`config.mk`:
```
export PLATFORM = asap7
export DESIGN_NAME = counter_updown_sched
export DESIGN_NICKNAME = d
export VERILOG_FILES = /design/src/rtl/counter_updown_sched.sv
export SDC_FILE = /design/constraint.sdc
export NUM_CORES = 1
export LEC_CHECK = 0
export BUFFER_PORTS_ARGS = -buffer_cell BUFx2_ASAP7_75t_R
export CAP_MARGIN = 20
export CELL_PAD_IN_SITES_DETAIL_PLACEMENT = 0
export CELL_PAD_IN_SITES_GLOBAL_PLACEMENT = 2
export CORE_ASPECT_RATIO = 0.7
export CORE_UTILIZATION = 25
export CORNER = WC
export DETAILED_ROUTE_END_ITERATION = 7
export PLACE_DENSITY_LB_ADDON = 0.08
export SYNTH_ARGS = -nofsm -noshare
export SYNTH_HDL_FRONTEND = slang
export SYNTH_SLANG_ARGS = --single-unit
```
`constraint.sdc`:
```
# times in ps, capacitances in fF
create_clock -name clk -period 300 [get_ports clk]
set_input_delay 0 -clock clk [delete_from_list [all_inputs] [get_ports clk]]
set_output_delay 0 -clock clk [all_outputs]
set_load 2 [all_outputs]
```
`src/rtl/counter_updown_sched.sv`:
```
`default_nettype none
// ============================================================================
// Module   : counter_updown_sched
// Brief    : Round-robin scheduler sharing one up/down counter between two
//            requesters; loads, runs to terminal count, repeats, pulses done.
//            Optional load readback check: COUNTER_UPDOWN_SCHED_LOADCHK_EN.
// Revision : 1.0 - initial release
// ============================================================================
module counter_updown_sched #(
  parameter int WIDTH = 8,
  parameter int REP_W = 4
) (
  input  logic                 clk,
  input  logic                 reset_n,
  input  logic [1:0]           req_valid,
  output logic [1:0]           req_ready,
  input  logic [2*WIDTH-1:0]   req_start,
  input  logic [1:0]           req_dir,
  input  logic [2*REP_W-1:0]   req_reps,
  input  logic                 pause,
  output logic                 cnt_load,
  output logic                 cnt_up_down,
  output logic                 cnt_count_en,
  output logic [WIDTH-1:0]     cnt_data,
  input  logic [WIDTH-1:0]     cnt_count,
  input  logic                 cnt_carry,
  output logic                 busy,
  output logic                 owner,
  output logic [1:0]           done,
  output logic                 err
);

  localparam logic [REP_W-1:0] C_REP_ONE = {{(REP_W-1){1'b0}}, 1'b1};

  typedef enum logic [2:0] {
    S_IDLE  = 3'd0,
    S_LOAD  = 3'd1,
    S_RUN   = 3'd2,
    S_DONE  = 3'd3
`ifdef COUNTER_UPDOWN_SCHED_LOADCHK_EN
    , S_CHECK = 3'd4
`endif
  } state_t;

  state_t           r_state;
  state_t           w_next;
  logic [WIDTH-1:0] r_start;
  logic             r_dir;
  logic [REP_W-1:0] r_reps_left;
  logic             r_owner;
  logic             r_last_grant;
  logic             w_win;
  logic             w_accept;
  logic             w_terminal;
  logic             w_err_set;

  // On contention the requester not granted last time wins.
  assign w_win      = (req_valid == 2'b11) ? ~r_last_grant : req_valid[1];
  assign w_accept   = (r_state == S_IDLE) && (|req_valid);
  assign w_terminal = cnt_carry && !pause;

  always_comb begin
    w_next       = r_state;
    req_ready    = 2'b00;
    cnt_count_en = 1'b0;
    w_err_set    = 1'b0;
    case (r_state)
      S_IDLE: begin
        if (|req_valid) begin
          req_ready = w_win ? 2'b10 : 2'b01;
          w_next    = S_LOAD;
        end
      end
      S_LOAD: begin
`ifdef COUNTER_UPDOWN_SCHED_LOADCHK_EN
        w_next = S_CHECK;
`else
        w_next = S_RUN;
`endif
      end
`ifdef COUNTER_UPDOWN_SCHED_LOADCHK_EN
      S_CHECK: begin
        if (cnt_count == r_start) begin
          w_next = S_RUN;
        end else begin
          w_err_set = 1'b1;
          w_next    = S_IDLE;
        end
      end
`endif
      S_RUN: begin
        // Enable drops combinationally on carry so the counter never wraps.
        cnt_count_en = !cnt_carry && !pause;
        if (w_terminal) begin
          w_next = (r_reps_left == '0) ? S_DONE : S_LOAD;
        end
      end
      S_DONE: begin
        w_next = S_IDLE;
      end
      default: begin
        w_next = S_IDLE;
      end
    endcase
  end

  always_ff @(posedge clk or negedge reset_n) begin
    if (!reset_n) begin
      r_state <= S_IDLE;
    end else begin
      r_state <= w_next;
    end
  end

  always_ff @(posedge clk or negedge reset_n) begin
    if (!reset_n) begin
      r_start      <= '0;
      r_dir        <= 1'b0;
      r_reps_left  <= '0;
      r_owner      <= 1'b0;
      r_last_grant <= 1'b1;
    end else if (w_accept) begin
      r_start      <= w_win ? req_start[2*WIDTH-1:WIDTH] : req_start[WIDTH-1:0];
      r_dir        <= req_dir[w_win];
      r_reps_left  <= w_win ? req_reps[2*REP_W-1:REP_W] : req_reps[REP_W-1:0];
      r_owner      <= w_win;
      r_last_grant <= w_win;
    end else if ((r_state == S_RUN) && w_terminal && (r_reps_left != '0)) begin
      r_reps_left  <= r_reps_left - C_REP_ONE;
    end
  end

`ifdef COUNTER_UPDOWN_SCHED_LOADCHK_EN
  logic r_err;

  // Registered so err stays free of any input-to-output path.
  always_ff @(posedge clk or negedge reset_n) begin
    if (!reset_n) begin
      r_err <= 1'b0;
    end else begin
      r_err <= w_err_set;
    end
  end

  assign err = r_err;
`else
  logic w_unused;

  assign w_unused = (^cnt_count) ^ w_err_set;
  assign err      = 1'b0;
`endif

  assign cnt_load    = (r_state == S_LOAD);
  assign cnt_up_down = r_dir;
  assign cnt_data    = r_start;
  assign busy        = (r_state != S_IDLE);
  assign owner       = r_owner;
  assign done        = (r_state == S_DONE) ? (r_owner ? 2'b10 : 2'b01) : 2'b00;

endmodule
`default_nettype wire
```
==> results, run 1 <==
- The flow ran to the end, but the final reports show violations.
- The checks that failed: negative setup slack.
- The number of CTS-inserted buffers is 3.
- The number of sinks on the clock net is 17.
- At the later pin of the worst-skew pair, clock insertion delay measures 66 ps.
- The number of warnings reported in the yosys synthesis log is 1.
- The least setup slack across all paths after layout is -38.93 ps.
- The count of final hold-check violations is 0.
- The area of the core is 61.59 sq um.
- The number of inserted diodes is 0.
- The headroom to the max-slew limit is 62.43%.
- At the worst endpoint, the required time is 339 ps.
- Entering global routing, the biggest net connects 18 pins.
- The detail route stage leaves a number of antenna-violating nets equal to 0.
- The clock transition time at the flip-flop clock pins of the worst setup and hold paths is 46 ps.
- STA classifies the critical path endpoint as a flop.
- The number of global-route vias before repair is 1479.
- The worst-case vdd ir drop is 3.434 mV.
- For the worst setup path, the data arrival time is 378 ps.
- The slack of the worst reg-to-reg path is -39 ps.
- The net count of the finished layout is 273.
- The final setup violation count is 22.
- The effective utilization at floorplan is 25.85%.
- The top-level port count is 58.
- Sorting the synthesized cells by how often they occur yields 23 x INVx1_ASAP7_75t_R, 17 x DFFASRHQNx1_ASAP7_75t_R, 14 x OA211x2_ASAP7_75t_R.
- The detailed-routing iteration count for the pre-antenna-repair pass is 2.
- The TritonCTS clock tree is done.
- The number of vias per cell after detailed routing is 5.436.
- The fraction of registers with async set/reset is 100.0%.
- After synthesis, the largest area contributor takes up 40.48% of total cell area.
- The most common cell in the netlist is INVx1_ASAP7_75t_R.
- The netlist uses 22 different library cells.
- The floorplan step set the die height to 8.677 um.
- The actual transition at the worst max-transition pin is 120.2 ps.
- Setup repair after global routing could not meet its margin everywhere.
- The path class of the tightest hold or removal check is in -> reg.
- For this block, the via count after detailed routing is 1522.
- The maximum number of buffers from clock root to sink is 2.
- After filler insertion, the fill cell instance count of the layout stands at 358.
- With fillers left out, the area of the finished cells amounts to 26.00 sq um.
- The type of origin of the critical path is a flop.
- After detailed routing, the number of remaining DRC violations is 0.
- The shortest clock period the worst path allows after layout is 338.9 ps.
- Sorting the synthesized cells by area gives the leading types as DFFASRHQNx1_ASAP7_75t_R 40%, OA211x2_ASAP7_75t_R 10%, OA21x2_ASAP7_75t_R 7.7%.
- Synthesis inferred 17 register bits.
- The kind of critical path is reg -> reg.
- The remaining global-route overflow is 0.
- At the end of routability-driven placement, the weighted congestion stood at 0.5355.
- The maximum fanout along the worst path is 8.
- The top flip-flop cell by instance count after synthesis is DFFASRHQNx1_ASAP7_75t_R.
- The max-cap violation count is 0.
- In this run the static leakage power is 273.4 nW.
- Measured on the finished design, the core utilization comes to 42.21%.
- Once placement finished, the instance area stood at 22.66 sq um.
- The fraction of the yosys area taken by sequential cells is 40.48%.
- The setup total negative slack is -630.9 ps.
- Dividing the detail-routed wire length by the instance count gives 1.500 um.
- The design draws 0.3997 mW.
- The die area is 100.1 sq um.
- After detailed routing, the total wire length is 420 um.
- The share of cells above drive strength 1 is 60.78%.
- In this run the core area contains 24 standard-cell rows.
- The total power divided by cell area is 15370 nW/um^2.
- From synthesis to final layout, the design area changed by 63.28%.
- The clock root buffer master is BUFx2_ASAP7_75t_R.
- The count of buffers from port buffering is 48.
- The mean cell area of the mapped netlist is 0.1284 sq um.
- The number of max-slew violations in the final report came to 0.
- Synthesis produced a netlist whose cell count is 124.
- For this run, the top clock speed supported by timing is 2.950 GHz.
- Of the available clock period, the critical path in the final layout requires 113.0%.
- The deepest level of the CTS H-tree is 1.
- The first global-routing pass estimated 667 um of wire.
- The global-route usage over all layers is 5.194%.
- The number of violations reported at the end of detailed-routing iteration 0 is 26.
- The most area-hungry cell type in the Yosys netlist is DFFASRHQNx1_ASAP7_75t_R.
- After legalization and detailed placement, the total HPWL measured 339.5 um.
- The mapped netlist covers 15.92 sq um.
- The overall die width is 11.54 um.
- The worst-case clock skew is 6.034 ps.
==> power by group <==
group / switching (mW) / internal, mW
clock network: 0.0160 / 0.0106
registers: 0.0214 / 0.0943
logic: 0.110 / 0.147
==> flip-flops by register name, indices dropped and copies added (netlist names) <==
signal and cells:
cnt_data 8, cnt_up_down 1, owner 1, r_last_grant 1, r_reps_left 4, r_state 2
==> cell type report <==
| type | count | area, sq um | share of cell area (%) |
|---|---|---|---|
| inverters | 23 | 1.021 | 3.926 |
| multi-input cells | 75 | 8.398 | 32.31 |
| tie cells | 18 | 0.7873 | 3.029 |
| well taps | 48 | 1.400 | 5.384 |
| repair buffers | 95 | 7.655 | 29.44 |
| flip-flops and latches | 17 | 6.444 | 24.79 |
| clock buffers | 4 | 0.2916 | 1.122 |
==> cell usage in the layout, fill, tap and decap left out, drive strengths merged, types with 2 or more instances in the layout <==
cell and instances:
TIEHI 17, AO211 2, OR3 2, AND2 5
OAI21 2, OA211 14, BUF 99, NAND2 10
AND3 3, INV 23, AND4 4, OA21 12
DFFASRHQN 17, AO21 13, AOI21 2
==> final timing paths <==
kind / from / end / depth (start not counted)
worst max-delay path: r_state[1]$_DFFE_PN0P_ / cnt_data[6]$_DFFE_PN0P_ / 6
worst min register to register: cnt_data[6]$_DFFE_PN0P_ / cnt_data[6]$_DFFE_PN0P_ / 2
worst max register to register: r_state[1]$_DFFE_PN0P_ / cnt_data[6]$_DFFE_PN0P_ / 6
min in group asynchronous: reset_n / cnt_data[6]$_DFFE_PN0P_ / 4
max in group asynchronous: reset_n / r_last_grant$_DFFE_PN1P_ / 4
worst min-delay path: pause / r_state[1]$_DFFE_PN0P_ / 3
==> cells by family (layout without fill, tap and decap cells) <==
| logic type | count (synthesis) | after routing | synth area share, % |
|---|---|---|---|
| AO/OA/AOI/OAI | 47 | 47 | 32.97 |
| buffers and inverters | 30 | 122 | 9.524 |
| AND/OR/NAND/NOR | 27 | 27 | 15.48 |
| flip-flops | 17 | 17 | 40.48 |
| other | 2 | 18 | 0.5495 |
| XOR/XNOR | 1 | 1 | 1.007 |
==> stage by stage <==
step,instances,hold slack [ps],setup WS [ps]
after floorplan,140,-42.84,-37.99
after global placement,250,23.23,-21.25
after detailed placement,250,23.96,-31.40
after CTS,279,4.872,-39.34
after global routing,280,3.709,-51.64
final,280,7.735,-38.93
==> critical path: stages, from the launching register on <==
cell                     delay [ps]
DFFASRHQNx1_ASAP7_75t_R         102
AND2x4_ASAP7_75t_R               38
BUFx6f_ASAP7_75t_R               25
OAI21x1_ASAP7_75t_R              38
BUFx3_ASAP7_75t_R                54
NAND2x1_ASAP7_75t_R              19
OA21x2_ASAP7_75t_R               34
==> layer usage <==
layer / GRT usage [%] / vias to the layer above / routed length [um]
M1: - / 621 / -
M2: 12.45 / 791 / 195
M3: 8.431 / 80 / 166
M4: 2.494 / 30 / 34
M5: 2.307 / 0 / 23
M6: 0 / 0 / 0
M7: 0 / - / 0
==> repair_timing <==
action | in CTS | in global routing
hold buffers | 19 | 0
gates cloned | 0 | 1
gates resized for setup | 24 | 10
pin swaps | 5 | 3
endpoints found under the setup margin | 22 | 23
setup buffers | 6 | 0
hold endpoints to repair | 30 | 0
No activity file was read; power rests on OpenSTA's default activity.
==> run 2, diff against run 1 <==
- ABC_AREA: default -> 1
- CORE_ASPECT_RATIO: 0.7 -> 1.2
- CORE_UTILIZATION: 25 -> 26
- REMOVE_ABC_BUFFERS: default -> 1
==> results, run 2 <==
- Status: finished, violations left (unchanged).
- Failing checks: negative setup slack (unchanged).
- The number of max-slew violations in the final report is 0 (unchanged).
- The mapped cell area was 16.65 sq um (was 15.92 sq um).
- The detailed-routing iteration count for the pre-antenna-repair pass came to 3 (was 2).
- The kind of cell with the highest combined delay on the critical path is flip-flops (unchanged).
- The final cycle utilization of the critical path is 113.6% (was 113.0%).
- The most common cell type on the critical path is AOI21x1_ASAP7_75t_R.
- The data required time of the worst path is 339 ps (about the same).
- The top-level port count is 58 (unchanged).
- The clock insertion delay at the later pin of the skew report was 65 ps (was 66 ps).
- The M3 layer usage reported by global route was 11.65% (was 8.431%).
- The global placer's final weighted congestion is 0.5195 (was 0.5355).
- The kind of end point of the critical path is a flop (unchanged).
- The remaining antenna violation count after routing is 0 (unchanged).
- The kind of critical path is reg -> reg (unchanged).
- The pin count of the biggest net entering global routing was 18 (unchanged).
- The least setup slack across all paths after layout is -40.94 ps (was -38.93 ps).
- The worst-case vdd ir drop is 2.912 mV (was 3.434 mV).
- The number of vias per cell after detailed routing is 4.721 (was 5.436).
- The TritonCTS clock tree is done (unchanged).
- The first-pass GRT wire length was 730 um (was 667 um).
- The routed wirelength normalized by instance count came to 1.259 um (was 1.500 um).
- The total number of placement rows is 32 (was 24).
- The gate count after technology mapping was 131 (was 124).
- The number of warnings reported in the yosys synthesis log is 1 (unchanged).
- The total routed wire length on the M2 layer is 172 um (was 195 um).
- The final instance count without filler cells is 348 (was 280).
- The total power divided by cell area is 14740 nW/um^2 (was 15370 nW/um^2).
- The maximum number of buffers from clock root to sink came to 2 (unchanged).
- The shortest clock period the worst path allows after layout was 340.9 ps (was 338.9 ps).
- The headroom to the max-slew limit was 61.10% (was 62.43%).
- The overall power is 0.4643 mW (was 0.3997 mW).
- The actual transition at the worst max-transition pin is 124.5 ps (was 120.2 ps).
- The number of buffer and inverter instances along the worst setup path is 2 (unchanged).
- The effective utilization at floorplan came to 26.63% (was 25.85%).
- The count of unresolved DRC violations after routing came to 0 (unchanged).
- The total length of routed M3 wires is 223 um (was 166 um).
- The worst-case clock skew is 5.600 ps (was 6.034 ps).
- The setup total negative slack is -358.3 ps (was -630.9 ps).
- The maximum fanout along the worst path is 5 (was 8).
- The y dimension of the die came to 10.77 um (was 8.677 um).
- The placed wire-length estimate after detailed placement was 315.5 um (was 339.5 um).
- The most common library cell in the layout ignoring fill and taps was BUFx2_ASAP7_75t_R (unchanged).
- The type of origin of the critical path is a flop (unchanged).
- The cell-internal power is 0.2800 mW (was 0.2518 mW).
- Leading cell types by count after synthesis: 22 x INVx1_ASAP7_75t_R, 17 x DFFASRHQNx1_ASAP7_75t_R, 17 x NAND2x1_ASAP7_75t_R, 17 x NOR2x1_ASAP7_75t_R, 16 x OAI21x1_ASAP7_75t_R (was 23 x INVx1_ASAP7_75t_R, 17 x DFFASRHQNx1_ASAP7_75t_R, 14 x OA211x2_ASAP7_75t_R).
- The number of global-route vias before repair is 1761 (was 1479).
- The post-synthesis cell type count is 19 (was 22).
- The power dissipated by switching net loads is 0.1840 mW (was 0.1475 mW).
- The portion of total power attributed to the clock network is 5.8% (was 6.7%).
- The final setup violation count is 14 (was 22).
- The M2 track demand over resource is 12.11% (was 12.45%).
- The worst hold slack after final layout is 5.994 ps (was 7.735 ps).
- The max-cap violation count is 0 (unchanged).
- The arrival time at the worst endpoint is 380 ps (was 378 ps).
- The clock transition time at the flip-flop clock pins of the worst setup and hold paths is 46 ps (about the same).
- The footprint of the flip-flops and latches was 6.444 sq um (unchanged).
- The number of CTS-inserted buffers was 3 (unchanged).
- The master of the slowest instance on the critical path is DFFASRHQNx1_ASAP7_75t_R (unchanged).
- The top flip-flop cell by instance count after synthesis is DFFASRHQNx1_ASAP7_75t_R (unchanged).
- The part of the total power dissipated in sequential elements was 23.9% (was 29.0%).
- The global-route M4 utilization came to 1.100% (was 2.494%).
- The die area is 100.2 sq um (was 100.1 sq um).
- Most used cells in the layout excluding fill and tap cells: 116 x BUFx2_ASAP7_75t_R, 20 x INVx1_ASAP7_75t_R, 17 x NAND2x1_ASAP7_75t_R, 17 x DFFASRHQNx1_ASAP7_75t_R, 17 x TIEHIx1_ASAP7_75t_R (was 77 x BUFx2_ASAP7_75t_R, 22 x INVx1_ASAP7_75t_R, 17 x DFFASRHQNx1_ASAP7_75t_R, 17 x TIEHIx1_ASAP7_75t_R, 15 x BUFx3_ASAP7_75t_R).
- Dominant cells by area after synthesis: DFFASRHQNx1_ASAP7_75t_R 39%, OAI21x1_ASAP7_75t_R 11%, NAND2x1_ASAP7_75t_R 8.9% (was DFFASRHQNx1_ASAP7_75t_R 40%, OA211x2_ASAP7_75t_R 10%, OA21x2_ASAP7_75t_R 7.7%).
- The number of violations reported at the end of detailed-routing iteration 0 is 9 (was 26).
- The M4 routed wirelength is 18 um (was 34 um).
- The type of the worst min-delay path was in -> reg (unchanged).
- The combined area of the multi-input logic cells is 8.879 sq um (was 8.398 sq um).
- The most congested layer reported by global routing is M2 (unchanged).
- The count of final hold-check violations is 0 (unchanged).
- The flip-flop and latch count after synthesis is 17 (unchanged).
- RSZ-0062 raised after global routing: yes (unchanged).
- The clock root buffer master is BUFx2_ASAP7_75t_R (unchanged).
- The global-route usage over all layers is 5.577% (was 5.194%).
- The layout overhead on the synthesized area is 89.15% (was 63.28%).
- The part of the total power dissipated in combinational logic is 70.4% (was 64.4%).
- The count of buffers from port buffering is 48 (unchanged).
- The area of the core is 62.52 sq um (was 61.59 sq um).
- The deepest level of the CTS H-tree is 1 (unchanged).
- The static leakage is 347.6 nW (was 273.4 nW).
- The fraction of synthesized cell area taken by the top area cell type is 38.70% (was 40.48%).
- The fmax is 2.933 GHz (was 2.950 GHz).
- The remaining global-route overflow is 0 (unchanged).
- The number of flip-flops in the largest register is 8 (unchanged).
- The mean cell area of the mapped netlist is 0.1271 sq um (was 0.1284 sq um).
- Critical path, cell by cell: INVx1 -> NAND2x1 -> BUFx3 -> NOR2x2 -> AOI21x1 -> AND2x2 -> AOI21x1 (was AND2x4 -> BUFx6f -> OAI21x1 -> BUFx3 -> NAND2x1 -> OA21x2).
- The count of filler cells inserted in the layout was 381 (was 358).
- The number of cells after detailed placement came to 273 (was 250).
- The switching power as a share of total power was 39.63% (was 36.92%).
- The worst slack at placement is -18.38 ps (was -31.40 ps).
- The most common cell in the netlist is INVx1_ASAP7_75t_R (unchanged).
- The share of cells above drive strength 1 is 55.63% (was 60.78%).
- The largest incremental delay on the critical path is 115 ps (was 102 ps).
- The fraction of registers with async set/reset came to 100.0% (unchanged).
- The fraction of the yosys area taken by sequential cells is 38.70% (was 40.48%).
- The number of sinks on the clock net is 17 (unchanged).
- The overall die width came to 9.305 um (was 11.54 um).
- The most area-hungry cell type in the Yosys netlist is DFFASRHQNx1_ASAP7_75t_R (unchanged).
- The number of inserted diodes is 0 (unchanged).
- The sum of routed wire length over all layers was 438 um (was 420 um).
- The net count of the finished layout is 325 (was 273).
- The via count of the routed design is 1643 (was 1522).
run 2: layout make-up:
type	instances	share of cell area [%]
Tap cell	64	5.926
Inverter	24	3.657
Tie cell	18	2.500
Timing Repair Buffer	138	38.33
Clock buffer	4	0.9259
Sequential cell	17	20.46
Multi-Input combinational cell	83	28.19
run 2: worst paths after layout:
| path | cells after the start | end | slack, ps | startpoint |
|---|---|---|---|---|
| max | 7 | r_reps_left[0]$_DFFE_PN0P_ | -41 | r_state[1]$_DFFE_PN0P_ |
| min | 4 | r_state[0]$_DFFE_PN0P_ | 6 | cnt_carry |
| max reg2reg | 7 | r_reps_left[0]$_DFFE_PN0P_ | -41 | r_state[1]$_DFFE_PN0P_ |
| min reg2reg | 1 | cnt_data[4]$_DFFE_PN0P_ | 81 | cnt_data[4]$_DFFE_PN0P_ |
| max in group asynchronous | 4 | r_last_grant$_DFFE_PN1P_ | 218 | reset_n |
| min in group asynchronous | 4 | cnt_data[3]$_DFFE_PN0P_ | 8 | reset_n |
run 2: through the flow:
stage / utilization [%] / cell area (sq um)
finish: 50.37 / 31.49
global route: 50.37 / 31.49
CTS: 47.04 / 29.41
detailed placement: 38.81 / 24.26
global placement: 38.81 / 24.26
floorplan: - / 16.97
run 2: cell families (layout without fill, tap and decap cells):
kind of cell	Yosys count	after routing	synth area share, %
simple gates	45	45	24.34
compound gates	37	37	26.62
buf+inv	29	166	8.844
flops	17	17	38.70
other cells	2	18	0.5254
xor+xnor	1	1	0.9632
run 2: power by group through the flow:
stage | combinational [mW] | clock, mW | sequential, mW
floorplan | 0.157 | 0 | 0.115
global placement | 0.242 | 0 | 0.113
detailed placement | 0.242 | 0 | 0.113
CTS | 0.289 | 0.0281 | 0.111
global route | 0.344 | 0.0295 | 0.113
finish | 0.327 | 0.0269 | 0.111
run 2: tightest hold or removal path: stages:
cell and delay [ps]:
BUFx2_ASAP7_75t_R 25, NAND2x1_ASAP7_75t_R 24, INVx1_ASAP7_75t_R 18, AO21x1_ASAP7_75t_R 32
run 2: metal layers:
metal  share of wire [%]  up-vias
M4                   4.1       30
M5                   5.5        0
M2                    39      854
M6                     0        0
M3                    51       61
M1                     -      698
M7                     0        -
run 2: what timing repair did:
action | in CTS | in global routing
hold buffers | 47 | 0
gates cloned | 0 | 2
setup endpoints to repair | 19 | 21
hold endpoints to repair | 30 | 0
setup buffers | 7 | 16
pin swaps | 7 | 4
resized for setup | 23 | 19
==> run 3, diff against run 2 <==
- ABC_AREA: 1 -> default
- CORE_UTILIZATION: 26 -> 25
==> results, run 3 (same netlist as run 1, synthesis figures left out) <==
- The maximum number of buffers from clock root to sink is 2 (unchanged).
- The utilization of the core after routing is 42.56% (was 50.37%).
- The layout overhead on the synthesized area came to 67.13% (was 89.15%).
- The number of buffer and inverter instances along the worst setup path was 3 (was 2).
- The type of origin of the critical path is a flop (unchanged).
- The type of the worst min-delay path is in -> reg (unchanged).
- The overall die width is 9.284 um (was 9.305 um).
- The remaining global-route overflow is 0 (unchanged).
- The total power divided by cell area is 15190 nW/um^2 (was 14740 nW/um^2).
- The count of unresolved DRC violations after routing is 0 (unchanged).
- Most used cells in the layout excluding fill and tap cells: 78 x BUFx2_ASAP7_75t_R, 20 x INVx1_ASAP7_75t_R, 17 x DFFASRHQNx1_ASAP7_75t_R, 17 x TIEHIx1_ASAP7_75t_R, 14 x OA211x2_ASAP7_75t_R (was 116 x BUFx2_ASAP7_75t_R, 20 x INVx1_ASAP7_75t_R, 17 x NAND2x1_ASAP7_75t_R, 17 x DFFASRHQNx1_ASAP7_75t_R, 17 x TIEHIx1_ASAP7_75t_R).
- The net count of the finished layout is 275 (was 325).
- The deepest level of the CTS H-tree is 1 (unchanged).
- The number of max-slew violations in the final report was 0 (unchanged).
- The number of violations reported at the end of detailed-routing iteration 0 is 32 (was 9).
- The die area is 99.72 sq um (was 100.2 sq um).
- The number of inserted diodes is 0 (unchanged).
- The via count of the routed design is 1528 (was 1643).
- The placed wire-length estimate after detailed placement is 337.1 um (was 315.5 um).
- The effective utilization at floorplan is 25.47% (was 26.63%).
- Critical path, cell by cell: AND2x2 -> BUFx6f -> OA21x2 -> AND2x4 -> BUFx6f -> BUFx6f (was INVx1 -> NAND2x1 -> BUFx3 -> NOR2x2 -> AOI21x1 -> AND2x2 -> AOI21x1).
- The remaining antenna violation count after routing is 0 (unchanged).
- The first-pass GRT wire length came to 693 um (was 730 um).
- The shortest clock period the worst path allows after layout is 349.0 ps (was 340.9 ps).
- The kind of cell with the highest combined delay on the critical path is flip-flops (unchanged).
- The clock root buffer master is BUFx2_ASAP7_75t_R (unchanged).
- The routed wirelength normalized by instance count is 1.413 um (was 1.259 um).
- The area of the core is 62.52 sq um (unchanged).
- The final cycle utilization of the critical path was 116.3% (was 113.6%).
- The clock insertion delay at the later pin of the skew report is 66 ps (was 65 ps).
- The overall power was 0.4043 mW (was 0.4643 mW).
- The fmax is 2.866 GHz (was 2.933 GHz).
- The share of cells above drive strength 1 is 59.40% (was 55.63%).
- The top-level port count is 58 (unchanged).
- The count of filler cells inserted in the layout is 351 (was 381).
- The global placer's final weighted congestion is 0.5172 (was 0.5195).
- The TritonCTS clock tree is done (unchanged).
- RSZ-0062 raised after global routing: yes (unchanged).
- The most common cell type on the critical path was BUFx6f_ASAP7_75t_R (was AOI21x1_ASAP7_75t_R).
- The data required time of the worst path is 300 ps (was 339 ps).
- The y dimension of the die came to 10.74 um (was 10.77 um).
- The master of the slowest instance on the critical path is DFFASRHQNx1_ASAP7_75t_R (unchanged).
- The clock transition time at the flip-flop clock pins of the worst setup and hold paths is 49 ps (was 46 ps).
- The worst-case clock skew came to 5.727 ps (was 5.600 ps).
- The headroom to the max-slew limit is 60.21% (was 61.10%).
- The total number of placement rows is 32 (unchanged).
- The max-cap violation count came to 0 (unchanged).
- The number of global-route vias before repair is 1644 (was 1761).
- The number of CTS-inserted buffers was 3 (unchanged).
- Status: finished, violations left (unchanged).
- The largest incremental delay on the critical path is 105 ps (was 115 ps).
- The number of vias per cell after detailed routing is 5.128 (was 4.721).
- The maximum fanout along the worst path was 2 (was 5).
- The count of final hold-check violations is 0 (unchanged).
- The kind of end point of the critical path was a primary output (was flop).
- The number of sinks on the clock net is 17 (unchanged).
- The count of buffers from port buffering is 48 (unchanged).
- The kind of critical path is reg -> out (was reg -> reg).
- The worst-case vdd ir drop is 2.429 mV (was 2.912 mV).
- The number of flip-flops in the largest register was 8 (unchanged).
- The pin count of the biggest net entering global routing is 18 (unchanged).
- The setup total negative slack is -724.4 ps (was -358.3 ps).
- Failing checks: negative setup slack (unchanged).
- The most common library cell in the layout ignoring fill and taps is BUFx2_ASAP7_75t_R (unchanged).
- The global-route usage over all layers is 5.444% (was 5.577%).
- The sum of routed wire length over all layers came to 421 um (was 438 um).
- The arrival time at the worst endpoint is 349 ps (was 380 ps).
- The least setup slack across all paths after layout is -48.98 ps (was -40.94 ps).
- The detailed-routing iteration count for the pre-antenna-repair pass is 2 (was 3).
- The final setup violation count was 23 (was 14).
- The static leakage was 281.1 nW (was 347.6 nW).
- The actual transition at the worst max-transition pin was 127.3 ps (was 124.5 ps).
==> run 3: cell types whose count changed in the layout (fill, tap and decap cells not counted), moves of 9 or more <==
cell / before / now
BUFx2_ASAP7_75t_R: 116 / 78
NOR2x1_ASAP7_75t_R: 14 / 0
OA211x2_ASAP7_75t_R: 0 / 14
OAI21x1_ASAP7_75t_R: 16 / 2
OA21x2_ASAP7_75t_R: 0 / 12
OAI22x1_ASAP7_75t_R: 9 / 0
==> run 3: worst paths after layout <==
| path | from | endpoint | slack [ps] | cells after the start |
|---|---|---|---|---|
| setup / recovery | r_state[1]$_DFFE_PN0P_ | req_ready[0] | -49 | 6 |
| min in group asynchronous | reset_n | cnt_data[3]$_DFFE_PN0P_ | 10 | 4 |
| hold reg to reg | cnt_data[4]$_DFFE_PN0P_ | cnt_data[4]$_DFFE_PN0P_ | 100 | 2 |
| hold / removal | pause | r_state[1]$_DFFE_PN0P_ | 7 | 3 |
| max in group asynchronous | reset_n | r_last_grant$_DFFE_PN1P_ | 219 | 4 |
| setup reg to reg | r_state[1]$_DFFE_PN0P_ | cnt_data[4]$_DFFE_PN0P_ | -42 | 6 |
==> run 3: final cells by class <==
class	instances	area, sq um	area share [%]
flip-flops and latches	17	6.444	24.22
clock buffers	4	0.2916	1.096
tie cells	18	0.7873	2.959
well taps	64	1.866	7.014
inverters	23	1.064	4.000
repair buffers	97	8.106	30.47
multi-input cells	75	8.048	30.25
==> run 3: tightest hold or removal path, cell delays in order <==
cell and delay, ps:
BUFx2_ASAP7_75t_R 28, OR3x1_ASAP7_75t_R 45, AO21x1_ASAP7_75t_R 31
==> run 3: layer usage <==
layer,vias up,global-route usage (%),wire (um)
M7,-,0,0
M6,0,0,0
M5,0,2.923,29
M4,33,2.037,24
M3,66,11.39,209
M2,804,10.25,157
M1,625,-,-
==> run 3: per-stage QoR <==
step	setup slack, ps	instance area [sq um]	hold WS, ps	instances
CTS	-49.33	26.07	7.122	295
finish	-48.98	26.61	6.749	298
global placement	-23.59	23.14	27.55	267
floorplan	-97.49	16.11	-42.84	133
detailed placement	-26.07	23.14	27.50	267
global route	-62.67	26.61	6.211	298
==> run 3: where the power goes <==
group	leakage [nW]	total, mW	switching (mW)	internal, mW
sequential	42.8	0.112	0.0177	0.0943
combinational	234	0.265	0.110	0.154
clock	3.77	0.0274	0.0169	0.0106
==> run 3: timing repair <==
action                                  in CTS  in global routing
setup buffers                                5                  3
hold buffers                                19                  0
gates resized for setup                     28                 10
endpoints found under the hold margin       30                  0
endpoints found under the setup margin      23                 23
pin swaps                                    4                  4
